`src/rtl/cic_interp.sv`:
```
// CIC interpolator: STAGES comb sections at the input rate, zero stuffing, and
// STAGES integrator sections at the out_strobe rate, with rounded/saturated output.
module cic_interp #(
    parameter int STAGES    = 3,
    parameter int IN_WIDTH  = 18,
    parameter int OUT_WIDTH = 18,
    parameter int L2MD      = 6,
    parameter int ACC_WIDTH = IN_WIDTH + STAGES * L2MD
) (
    input  logic                        clock,
    input  logic                        reset_n,
    input  logic [7:0]                  interpolation,
    input  logic                        out_strobe,
    output logic                        in_strobe,
    input  logic signed [IN_WIDTH-1:0]  in_data,
    output logic signed [OUT_WIDTH-1:0] out_data
);

    // Strobe protocol: out_strobe is a one-clock tick from the DAC side. in_strobe
    // is a one-clock request raised in the same cycle; the source must hold the next
    // sample on in_data during it. There is no back-pressure in either direction.

    typedef enum logic [1:0] {RATE_5, RATE_10, RATE_20, RATE_40} rate_t;

    function automatic int gain_bits(input int rate);
        longint p;
        int     g;
        p = 1;
        g = 0;
        for (int i = 0; i < STAGES - 1; i++) p = p * longint'(rate);
        for (int i = 0; i < 63; i++) if ((longint'(1) << g) < p) g++;
        return g;
    endfunction

    localparam int G5  = gain_bits(5);
    localparam int G10 = gain_bits(10);
    localparam int G20 = gain_bits(20);
    localparam int G40 = gain_bits(40);

    localparam logic signed [OUT_WIDTH-1:0] OUT_MAX = {1'b0, {(OUT_WIDTH-1){1'b1}}};
    localparam logic signed [OUT_WIDTH-1:0] OUT_MIN = {1'b1, {(OUT_WIDTH-1){1'b0}}};

    // Round at bit msb-OUT_WIDTH, clamp when the kept field plus round-up overflows
    // or when acc has significant bits above msb.
    function automatic logic signed [OUT_WIDTH-1:0] quantize(
        input logic signed [ACC_WIDTH-1:0] acc,
        input int                          g
    );
        logic signed [ACC_WIDTH-1:0] pre;
        logic signed [ACC_WIDTH-1:0] kept;
        logic signed [ACC_WIDTH-1:0] hi;
        logic signed [OUT_WIDTH-1:0] field;
        logic                        rbit;
        pre   = acc >>> (IN_WIDTH + g - OUT_WIDTH - 1);
        rbit  = pre[0];
        kept  = pre >>> 1;
        hi    = kept >>> (OUT_WIDTH - 1);
        field = kept[OUT_WIDTH-1:0];
        if (!(hi == '0 || hi == '1))
            return acc[ACC_WIDTH-1] ? OUT_MIN : OUT_MAX;
        else if (field == OUT_MAX && rbit)
            return OUT_MAX;
        else
            return field + {{(OUT_WIDTH-1){1'b0}}, rbit};
    endfunction

    rate_t                        rate_req;
    rate_t                        rate_q;
    logic                         started;
    logic                         flush;
    logic                         strobe_d;
    logic [L2MD-1:0]              phase;
    logic [L2MD-1:0]              phase_last;
    logic signed [ACC_WIDTH-1:0]  comb_dly [STAGES];
    logic signed [ACC_WIDTH-1:0]  comb_in  [STAGES];
    logic signed [ACC_WIDTH-1:0]  comb_new;
    logic signed [ACC_WIDTH-1:0]  comb_out;
    logic signed [ACC_WIDTH-1:0]  integ    [STAGES];
    logic signed [OUT_WIDTH-1:0]  out_next;

    always_comb begin
        case (interpolation)
            8'd5:    rate_req = RATE_5;
            8'd10:   rate_req = RATE_10;
            8'd20:   rate_req = RATE_20;
            default: rate_req = RATE_40;
        endcase
    end

    always_comb begin
        case (rate_q)
            RATE_5:  phase_last = L2MD'(4);
            RATE_10: phase_last = L2MD'(9);
            RATE_20: phase_last = L2MD'(19);
            default: phase_last = L2MD'(39);
        endcase
    end

    always_comb begin
        case (rate_q)
            RATE_5:  out_next = quantize(integ[STAGES-1], G5);
            RATE_10: out_next = quantize(integ[STAGES-1], G10);
            RATE_20: out_next = quantize(integ[STAGES-1], G20);
            default: out_next = quantize(integ[STAGES-1], G40);
        endcase
    end

    always_comb begin
        logic signed [ACC_WIDTH-1:0] x;
        x = ACC_WIDTH'(in_data);
        for (int k = 0; k < STAGES; k++) begin
            comb_in[k] = x;
            x = x - comb_dly[k];
        end
        comb_new = x;
    end

    assign in_strobe = reset_n && out_strobe && !flush && (phase == '0);

    always_ff @(posedge clock or negedge reset_n) begin
        if (!reset_n) begin
            rate_q   <= RATE_40;
            started  <= 1'b0;
            flush    <= 1'b0;
            strobe_d <= 1'b0;
            phase    <= '0;
            comb_out <= '0;
            out_data <= '0;
            for (int k = 0; k < STAGES; k++) begin
                comb_dly[k] <= '0;
                integ[k]    <= '0;
            end
        end else begin
            // Right after reset everything is already clear, so the first rate load
            // must not raise a flush that would swallow the first in_strobe.
            started  <= 1'b1;
            rate_q   <= rate_req;
            flush    <= started && (rate_req != rate_q);
            strobe_d <= out_strobe;
            if (flush) begin
                phase    <= '0;
                comb_out <= '0;
                out_data <= '0;
                for (int k = 0; k < STAGES; k++) begin
                    comb_dly[k] <= '0;
                    integ[k]    <= '0;
                end
            end else begin
                if (in_strobe) begin
                    for (int k = 0; k < STAGES; k++) comb_dly[k] <= comb_in[k];
                    comb_out <= comb_new;
                end
                if (out_strobe) begin
                    phase    <= (phase == phase_last) ? '0 : phase + 1'b1;
                    integ[0] <= integ[0] + ((phase == '0) ? comb_out : '0);
                    for (int k = 1; k < STAGES; k++) integ[k] <= integ[k] + integ[k-1];
                end
                if (strobe_d) out_data <= out_next;
            end
        end
    end

endmodule

```
`config.mk`:
```
export PLATFORM = asap7
export DESIGN_NAME = cic_interp
export DESIGN_NICKNAME = d
export VERILOG_FILES = /design/src/rtl/cic_interp.sv
export SDC_FILE = /design/constraint.sdc
export NUM_CORES = 1
export LEC_CHECK = 0
export BUFFER_PORTS_ARGS = -buffer_cell BUFx2_ASAP7_75t_R
export CORE_UTILIZATION = 45
export CORNER = TC
export CTS_BUF_LIST = BUFx8_ASAP7_75t_R
export CTS_CLUSTER_DIAMETER = 25
export DETAILED_ROUTE_END_ITERATION = 10
export PLACE_DENSITY_LB_ADDON = 0.15
export REMOVE_ABC_BUFFERS = 1
export SLEW_MARGIN = 15
export SYNTH_ARGS = -nofsm -noshare
export SYNTH_HDL_FRONTEND = slang
export SYNTH_SLANG_ARGS = --single-unit
```
`constraint.sdc`:
```
# times in ps, capacitances in fF
create_clock -name clock -period 1380 [get_ports clock]
set_clock_uncertainty 20 [all_clocks]
set_input_delay 0 -clock clock [delete_from_list [all_inputs] [get_ports clock]]
set_output_delay 0 -clock clock [all_outputs]
set_load 0.5 [all_outputs]
```
==> impl_metrics.csv, run 1 <==
group,metric,value,unit
run_status,status,"completed",
finish,final_cell_mix,"TIEHIx1 (246), DFFASRHQNx1 (245), AO21x1 (236)",
floorplan,die_x,29.9,um
global_routing,grt_overflow,0,
logic_synthesis,synth_adder_area_share,0.0607,
worst_setup_path,rrSetupSlack,427,ps
worst_setup_path,crit_type,"reg -> reg",
worst_setup_path,endpoint_kind,"register",
floorplan,rows,103,
timing,fin_hold_ws,4.45,ps
logic_synthesis,syn_area,351,sq um
cts,cts_buffers,36,
cts,ctsResizeCount,0,
cts,cts.htree.levels,2,
routing,detail_route.iter0.violations,478,
finish,nNetsFinal,3001,
global_routing,grt_pass1_wl,11.0,mm
floorplan,initial_core_util,0.453,
worst_setup_path,cpPeakStageDelay,80,ps
logic_synthesis,syn_inst,2688,
finish,final_common_cell,"TIEHIx1",
timing,fmax,1.05,GHz
finish,diodes,0,
placed_design,finalWeightedCongestion,0.548,
cts,clk_path_buf_depth,3,
logic_synthesis,synth_area_leaders,"DFFASRHQNx1 (26%), XNOR2x2 (8.6%), XOR2x2 (6.1%)",
cts,clk_latency,85,ps
flow_run,max_cap_violations,0,
global_routing,grt_usage,0.0908,
finish,area_growth,7.60,%
logic_synthesis,synth-compound-area-share,0.259,
floorplan,die_h,29.9,um
logic_synthesis,synthSimpleGateAreaFrac,0.195,
logic_synthesis,ys_seq_area_frac,0.265,
power,p_leak,280,nW
timing,rsz0062_at_grt,"no",
global_routing,grt_pass1_vias,22500,
routing,vias_per_cell,7.58,
worst_setup_path,start_kind,"register",
worst_setup_path,worstPathArrival,989,ps
timing,worst_slew_margin_rel,0.285,
power,vdd_drop_max,2.28,mV
worst_setup_path,cp_common_cell,"AO21x1",
logic_synthesis,yosysTopAreaCellShare,0.265,
cts,cts_root_buf,"BUFx8",
routing,dr_wl_m3,3.67,mm
routing,vias,24500,
routing,drtPass1Iterations,4,
logic_synthesis,synth_cell_types,49,
logic_synthesis,synth_top_area_cell,"DFFASRHQNx1",
timing,tightestPinTransition,229,ps
floorplan,coreArea,775,sq um
routing,dr_wl_m4,361,um
power,p_total,2.69,mW
timing,period_minus_slack,953,ps
timing,setup_viol,0,
routing,finalWirelength,6.83,mm
logic_synthesis,yosysWarnings,1,
routing,drtAntennaViolNets,0,
timing,setup_ws,427,ps
routing,m2_length,2.69,mm
cts,path_clk_slew,15,ps
cts,cts_sinks,245,
cts,cts_tree,"built",
floorplan,ios,48,
placed_design,pre_cts_slack,439,ps
logic_synthesis,synth_comb_area_leader,"compound AO/OA/AOI/OAI gates",
placed_design,hpwl,4.75,mm
floorplan,dieArea,896,sq um
logic_synthesis,synth_area_per_cell,0.131,sq um
worst_setup_path,crit_fanout,4,
timing,finalMaxSlewViolations,0,
worst_setup_path,slowest_stage,"FAx1",
cts,post-cts-setup-buffers,0,
timing,period_share,0.690,
power,power_density,7130,mW/mm^2
worst_hold_path,min_path_type,"in -> async",
logic_synthesis,ys_ff_latch,245,
routing,wl_per_cell,2.11,um
finish,layout-drive-gt1-share,0.408,
logic_synthesis,synth_xor_area_frac,0.150,
placed_design,io_buffers,47,
routing,drc_errors,0,
timing,hold_viol,0,
worst_setup_path,required,1416,ps
global_routing,grt_max_degree,127,
==> registers in the layout, indices dropped and copies added (netlist names) <==
name / count
comb_dly: 72
comb_out: 36
flush: 1
integ: 108
out_data: 18
phase: 6
rate_q: 2
started: 1
strobe_d: 1
==> layer usage <==
| layer | GRT usage | vias to the layer above | part of all wire |
|---|---|---|---|
| M1 | - | 9585 | - |
| M2 | 0.205 | 14000 | 0.39 |
| M3 | 0.206 | 857 | 0.54 |
| M4 | 0.0123 | 73 | 0.053 |
| M5 | 0.0133 | 2 | 0.016 |
| M6 | 0 | 0 | 0 |
| M7 | 0 | - | 0 |
==> synth_stat cells (all sizes together) <==
cell and count:
AO31 12, MAJ 125, TIEHI 1, AO221 19
OA22 12, OAI21 62, NOR2 56, NOR3 5
AO222 1, AND2 124, NAND2 90, AO211 5
OAI22 44, BUF 209, AND4 22, OR3 111
XOR2 134, AO33 1, OA31 8, OA222 2
AOI221 6, NAND3 21, AOI21 60, FA 24
OR2 110, DFFASRHQN 245, AOI211 10, OA211 65
AND3 159, XNOR2 193, AO32 23, OA21 170
INV 215, AO21 239, OA33 4, AOI22 8
OR4 30, OR5 11, AND5 6, AO22 46
==> layout make-up <==
cell class              count  area, sq um
tie cells                 246         10.8
flip-flops and latches    245         92.9
fillers                  4090          397
repair buffers            186         14.6
multi-input cells        2018          233
well taps                 258         7.52
inverters                 215         9.45
clock inverters            16        0.919
clock buffers              48         8.40
==> per-stage QoR <==
| step | instances | cell area (sq um) | TNS [ps] | util |
|---|---|---|---|---|
| after floorplan | 2724 | 346 | -359 | - |
| after global placement | 3043 | 359 | 0 | 0.463 |
| after detailed placement | 3043 | 359 | 0 | 0.463 |
| after CTS | 3230 | 377 | 0 | 0.487 |
| after global routing | 3232 | 378 | 0 | 0.487 |
| final | 3232 | 378 | 0 | 0.487 |
==> worst max-delay path: cells and delay by family (launching register included) <==
family                     cells  cell delay (ps)
DFF                            1               73
AOI/OAI and AO/OA             13              351
and+or+nand+nor                4              109
buffers and inverters          5              113
xor gates and xnor gates       1               28
adders and majority gates      5              226
==> cell families (layout without fill, tap and decap cells) <==
| group | count (synthesis) | in the layout |
|---|---|---|
| buf+inv | 424 | 465 |
| xor+xnor | 327 | 327 |
| compound gates | 797 | 797 |
| other cells | 1 | 246 |
| fa+ha+maj | 149 | 149 |
| simple gates | 745 | 745 |
| flops | 245 | 245 |
==> final timing paths <==
check | startpoint | to | depth (start not counted)
max | comb_dly[72] | comb_out[34] | 28
min | reset_n | integ[8] | 6
max reg2reg | comb_dly[72] | comb_out[34] | 28
min reg2reg | comb_out[22] | comb_out[22] | 1
max in group asynchronous | reset_n | rate_q[0] | 7
min in group clock | in_data[12] | comb_dly[84] | 7
==> power by group <==
part	internal (mW)	switching (mW)	leakage, nW
sequential	0.334	0.204	40.5
combinational	1.10	0.856	227
clock	0.120	0.0842	12.3
total	1.55	1.14	280
==> timing repair <==
item                       in CTS  in global routing
setup endpoints to repair       0                  0
hold endpoints to repair      304                  0
hold buffers                  123                  0
Note: power is estimated with default switching activity, not from simulation.
==> run 2, diff against run 1 <==
clock period = 800 ps   (was 1380 ps; I/O delays follow)
==> impl_metrics.csv, run 2 (synthesis gave the netlist of run 1 again) <==
group,metric,value,unit
floorplan,coreArea,775,sq um
finish,largest_reg_flops,108,
timing,rsz0062_at_grt,"yes",
placed_design,io_buffers,47,
finish,nNetsFinal,3153,
routing,detail_route.iter0.violations,462,
flow_run,max_cap_violations,0,
timing,hold_viol,0,
placed_design,pre_cts_slack,-40.7,ps
routing,dr_wl_m3,3.83,mm
floorplan,die_h,29.9,um
worst_setup_path,rrSetupSlack,-24,ps
worst_setup_path,crit_type,"reg -> reg",
timing,worst_slew_margin_rel,0.226,
worst_setup_path,crit_fanout,3,
timing,setup_ws,-23.7,ps
finish,top_register,"integ",
finish,diodes,0,
floorplan,initial_core_util,0.453,
routing,drtAntennaViolNets,0,
floorplan,rows,103,
placed_design,hpwl,4.97,mm
finish,area_growth,11.4,%
global_routing,grt_usage,0.0935,
timing,setup_viol,14,
worst_setup_path,rr_endpoint,"comb_out[34]",
cts,cts.htree.levels,2,
timing,fmax,1.21,GHz
worst_setup_path,start_kind,"register",
finish,layout-drive-gt1-share,0.438,
routing,m2_length,2.70,mm
global_routing,grt_max_degree,85,
cts,cts_root_buf,"BUFx8",
finish,multiInputGateArea,234,sq um
floorplan,ios,48,
timing,period_minus_slack,824,ps
finish,n_fill_cell,4030,
finish,regArea,92.9,sq um
routing,drtPass1Iterations,4,
cts,cts_buffers,35,
floorplan,die_x,29.9,um
routing,vias_per_cell,7.48,
routing,wl_per_cell,2.07,um
global_routing,grt_pass1_wl,11.3,mm
finish,reg_top3,"integ x108, comb_dly x72, comb_out x36",
cts,clk_path_buf_depth,3,
worst_setup_path,endpoint_kind,"register",
timing,tightestPinTransition,248,ps
floorplan,dieArea,896,sq um
worst_setup_path,worstPathArrival,862,ps
timing,finalMaxSlewViolations,0,
routing,finalWirelength,7.01,mm
cts,clk_latency,83,ps
placed_design,finalWeightedCongestion,0.563,
finish,final_common_cell,"TIEHIx1",
cts,path_clk_slew,15,ps
timing,period_share,1.03,
worst_setup_path,required,839,ps
run_status,status,"complete, but fails checks",
routing,drc_errors,0,
routing,vias,25300,
cts,cts_sinks,245,
worst_hold_path,min_path_type,"in -> async",
worst_setup_path,reg2regPathDepth,27,
worst_setup_path,cp-endpoint,"comb_out[34]",
worst_setup_path,r2r_start,"comb_dly[72]",
global_routing,grt_pass1_vias,23400,
routing,dr_wl_m4,375,um
global_routing,grt_overflow,0,
run_status,violations,"negative setup slack",
worst_setup_path,startpoint,"comb_dly[72]",
cts,cts_tree,"built",
finish,final_cell_mix,"TIEHIx1 (246), DFFASRHQNx1 (245), AO21x1 (233)",
-- run 2: changes by cell type in the layout (fill, tap and decap cells not counted), moves of 2 or more --
| cell | delta |
|---|---|
| AND2x2 | -2 |
| AND2x4 | +2 |
| AO21x1 | -3 |
| AO21x2 | +3 |
| BUFx2 | -8 |
| BUFx3 | +164 |
| BUFx8 | +3 |
| INVx2 | -2 |
| INVx3 | -3 |
-- run 2: cell type report --
| cell class | instances | area share |
|---|---|---|
| Sequential cell | 245 | 0.237 |
| Clock buffer | 51 | 0.0228 |
| Tap cell | 258 | 0.0192 |
| Timing Repair Buffer | 339 | 0.0705 |
| Tie cell | 246 | 0.0275 |
| Multi-Input combinational cell | 2018 | 0.597 |
| Clock inverter | 10 | 0.00116 |
| Inverter | 215 | 0.0243 |
-- run 2: what timing repair did --
item | 4_1_cts | 5_1_grt
pin swaps | 41 | 24
setup buffers | 16 | 12
hold endpoints to repair | 289 | 0
hold buffers | 115 | 0
setup endpoints to repair | 19 | 20
gates resized for setup | 5 | 5
-- run 2: stage by stage --
stage | TNS [ps] | hold WS, ps | cells | area (sq um) | util
final | -165 | 1.21 | 3382 | 391 | 0.505
after global routing | -563 | 0.952 | 3382 | 391 | 0.505
after CTS | -198 | 0.155 | 3370 | 390 | 0.503
after detailed placement | -455 | -8.95 | 3178 | 371 | 0.478
after global placement | -350 | -8.62 | 3178 | 371 | 0.478
after floorplan | -61168 | -46.7 | 2724 | 346 | -
-- run 2: worst min-delay path by stage --
stage                 from            end  slack (ps)  depth (start not counted)
5_1_grt        in_data[17]  comb_dly[106]           1                          7
2_1_floorplan      reset_n      rate_q[0]         -47                          0
4_1_cts        in_data[17]  comb_dly[106]         0.2                          7
3_3_place_gp       reset_n      integ[40]          -9                          1
6_report           reset_n    comb_dly[4]           1                          5
3_5_place_dp       reset_n      integ[40]          -9                          1
-- run 2: worst max-delay path: stages (launching register included) --
cell,delay [ps]
DFFASRHQNx1,64
NOR2x1,21
FAx1,29
MAJx2,37
MAJx2,31
AO21x2,31
XOR2x2,40
XNOR2x1,24
AND5x1,42
AO22x2,26
OR2x2,22
AO21x1,23
AO21x1,21
AO21x1,21
INVx1,12
AO21x1,25
INVx1,14
FAx1,52
INVx1,21
AND2x2,26
OA22x2,26
OA22x2,26
OA21x2,25
AO221x1,28
AO21x1,26
AO21x1,23
XNOR2x2,28
OAI21x1,11
-- run 2: routing by layer --
| metal | track usage | part of all wire |
|---|---|---|
| M2 | 0.207 | 0.38 |
| M6 | 0 | 0 |
| M5 | 0.0139 | 0.016 |
| M4 | 0.0121 | 0.053 |
| M7 | 0 | 0 |
| M3 | 0.216 | 0.55 |
Power of run 2 is left out: the tool's default activity adds up to more than one toggle a clock period on the data nets, which glitch-free logic cannot reach.
==> run 3, diff against run 2 <==
BUFFER_PORTS_ARGS = not set   (was -buffer_cell BUFx2_ASAP7_75t_R)
DONT_BUFFER_PORTS = 1   (was not set)
==> impl_metrics.csv, run 3 (synthesis gave the netlist of run 1 again) <==
group,metric,value,unit
finish,final_cell_mix,"BUFx2 (271), TIEHIx1 (246), DFFASRHQNx1 (245)",
floorplan,die_h,29.9,um
finish,top_register,"integ",
timing,worst_slew_margin_rel,0.252,
floorplan,coreArea,775,sq um
routing,drtPass1Iterations,4,
placed_design,io_buffers,0,
floorplan,initial_core_util,0.453,
finish,layout-drive-gt1-share,0.461,
cts,cts_root_buf,"BUFx8",
routing,top_layer_used,"M5",
global_routing,grt_overflow,0,
cts,clk_path_buf_depth,3,
routing,drc_errors,0,
finish,n_fill_cell,4090,
worst_hold_path,min_path_type,"in -> reg",
global_routing,grt_pass1_wl,11.5,mm
timing,hold_viol,0,
finish,nNetsFinal,3272,
routing,wl_per_cell,2.05,um
cts,cts.htree.levels,2,
cts,cts_buffers,36,
routing,vias,25700,
timing,period_share,1.03,
timing,period_minus_slack,826,ps
routing,detail_route.iter0.violations,415,
timing,setup_viol,16,
finish,final_common_cell,"BUFx2",
routing,m2_length,2.72,mm
worst_setup_path,crit_type,"reg -> reg",
placed_design,finalWeightedCongestion,0.562,
floorplan,die_x,29.9,um
cts,cts_sinks,245,
worst_setup_path,worstPathArrival,865,ps
routing,vias_per_cell,7.35,
routing,dr_wl_m3,3.90,mm
worst_setup_path,required,839,ps
routing,finalWirelength,7.16,mm
timing,rsz0062_at_grt,"yes",
timing,finalMaxSlewViolations,0,
worst_setup_path,cp_common_cell,"AO21x1",
worst_setup_path,cpPeakStageDelay,64,ps
run_status,violations,"negative setup slack",
global_routing,grt_usage,0.0958,
timing,setup_ws,-26.0,ps
worst_setup_path,crit_fanout,2,
global_routing,grt_max_degree,217,
cts,clk_latency,84,ps
finish,reg_top3,"integ x108, comb_dly x72, comb_out x36",
worst_setup_path,critPathTopFamily,"compound AO/OA/AOI/OAI gates",
floorplan,dieArea,896,sq um
floorplan,ios,48,
global_routing,grt_pass1_vias,24000,
worst_setup_path,crit_buf_inv,6,
finish,diodes,0,
timing,setup_tns,-258,ps
run_status,status,"complete, but fails checks",
worst_setup_path,slowest_stage,"DFFASRHQNx1",
timing,tightestPinTransition,239,ps
finish,largest_reg_flops,108,
timing,fmax,1.21,GHz
cts,cts_tree,"built",
flow_run,max_cap_violations,0,
worst_setup_path,start_kind,"register",
floorplan,rows,103,
worst_setup_path,endpoint_kind,"register",
routing,dr_wl_m4,401,um
finish,area_growth,14.2,%
routing,drtAntennaViolNets,0,
cts,path_clk_slew,15,ps
placed_design,hpwl,4.85,mm
==> run 3: cell count changes in the layout (fill, tap and decap cells not counted), sizes merged <==
| cell | delta |
|---|---|
| BUF | +116 |
| INV | +3 |
==> run 3: path summary, 6_finish.rpt <==
kind,start,to,slack (ps),cells after the start
max,comb_dly[72],comb_out[34],-26,29
min,in_data[11],comb_dly[50],6,6
max reg2reg,comb_dly[72],comb_out[34],-26,29
min reg2reg,comb_out[18],comb_out[18],44,1
max in group asynchronous,reset_n,comb_dly[26],589,10
min in group asynchronous,reset_n,integ[8],10,8
==> run 3: what timing repair did <==
action,in CTS,in global routing
setup buffers,15,19
endpoints found under the setup margin,17,22
pin swaps,49,48
hold buffers,271,1
endpoints found under the hold margin,386,18
==> run 3: stage by stage <==
stage	setup WS, ps	std cells	utilization	area (sq um)	hold slack [ps]
2_1_floorplan	-618	2724	-	346	-46.7
3_3_place_gp	-30.7	3132	0.474	367	-39.8
3_5_place_dp	-41.0	3132	0.474	367	-38.9
4_1_cts	-35.8	3480	0.514	398	0.0550
5_1_grt	-57.0	3501	0.517	401	2.89
6_report	-26.0	3501	0.517	401	6.30
==> run 3: tightest hold or removal path, stage by stage <==
cell,delay (ps)
OA211x2,22
AO21x1,19
AO21x1,21
AOI21x1,8
XNOR2x2,30
AO21x1,23
==> run 3: cell type report <==
| type | instances | area, sq um | area share |
|---|---|---|---|
| multi-input combinational | 2018 | 234 | 0.583 |
| sequential | 245 | 92.9 | 0.232 |
| timing repair buffer | 457 | 37.3 | 0.0930 |
| tie | 246 | 10.8 | 0.0268 |
| inverter | 215 | 9.51 | 0.0237 |
| clock buffer | 49 | 8.57 | 0.0214 |
| tap | 258 | 7.52 | 0.0188 |
| clock inverter | 13 | 0.714 | 0.00178 |
==> run 3: routing by layer <==
| layer | track usage | up-vias |
|---|---|---|
| M5 | 0.0169 | 0 |
| M4 | 0.0148 | 109 |
| M7 | 0 | - |
| M2 | 0.207 | 14700 |
| M3 | 0.222 | 809 |
| M1 | - | 10100 |
| M6 | 0 | 0 |
Power of run 3 is left out for the same reason.
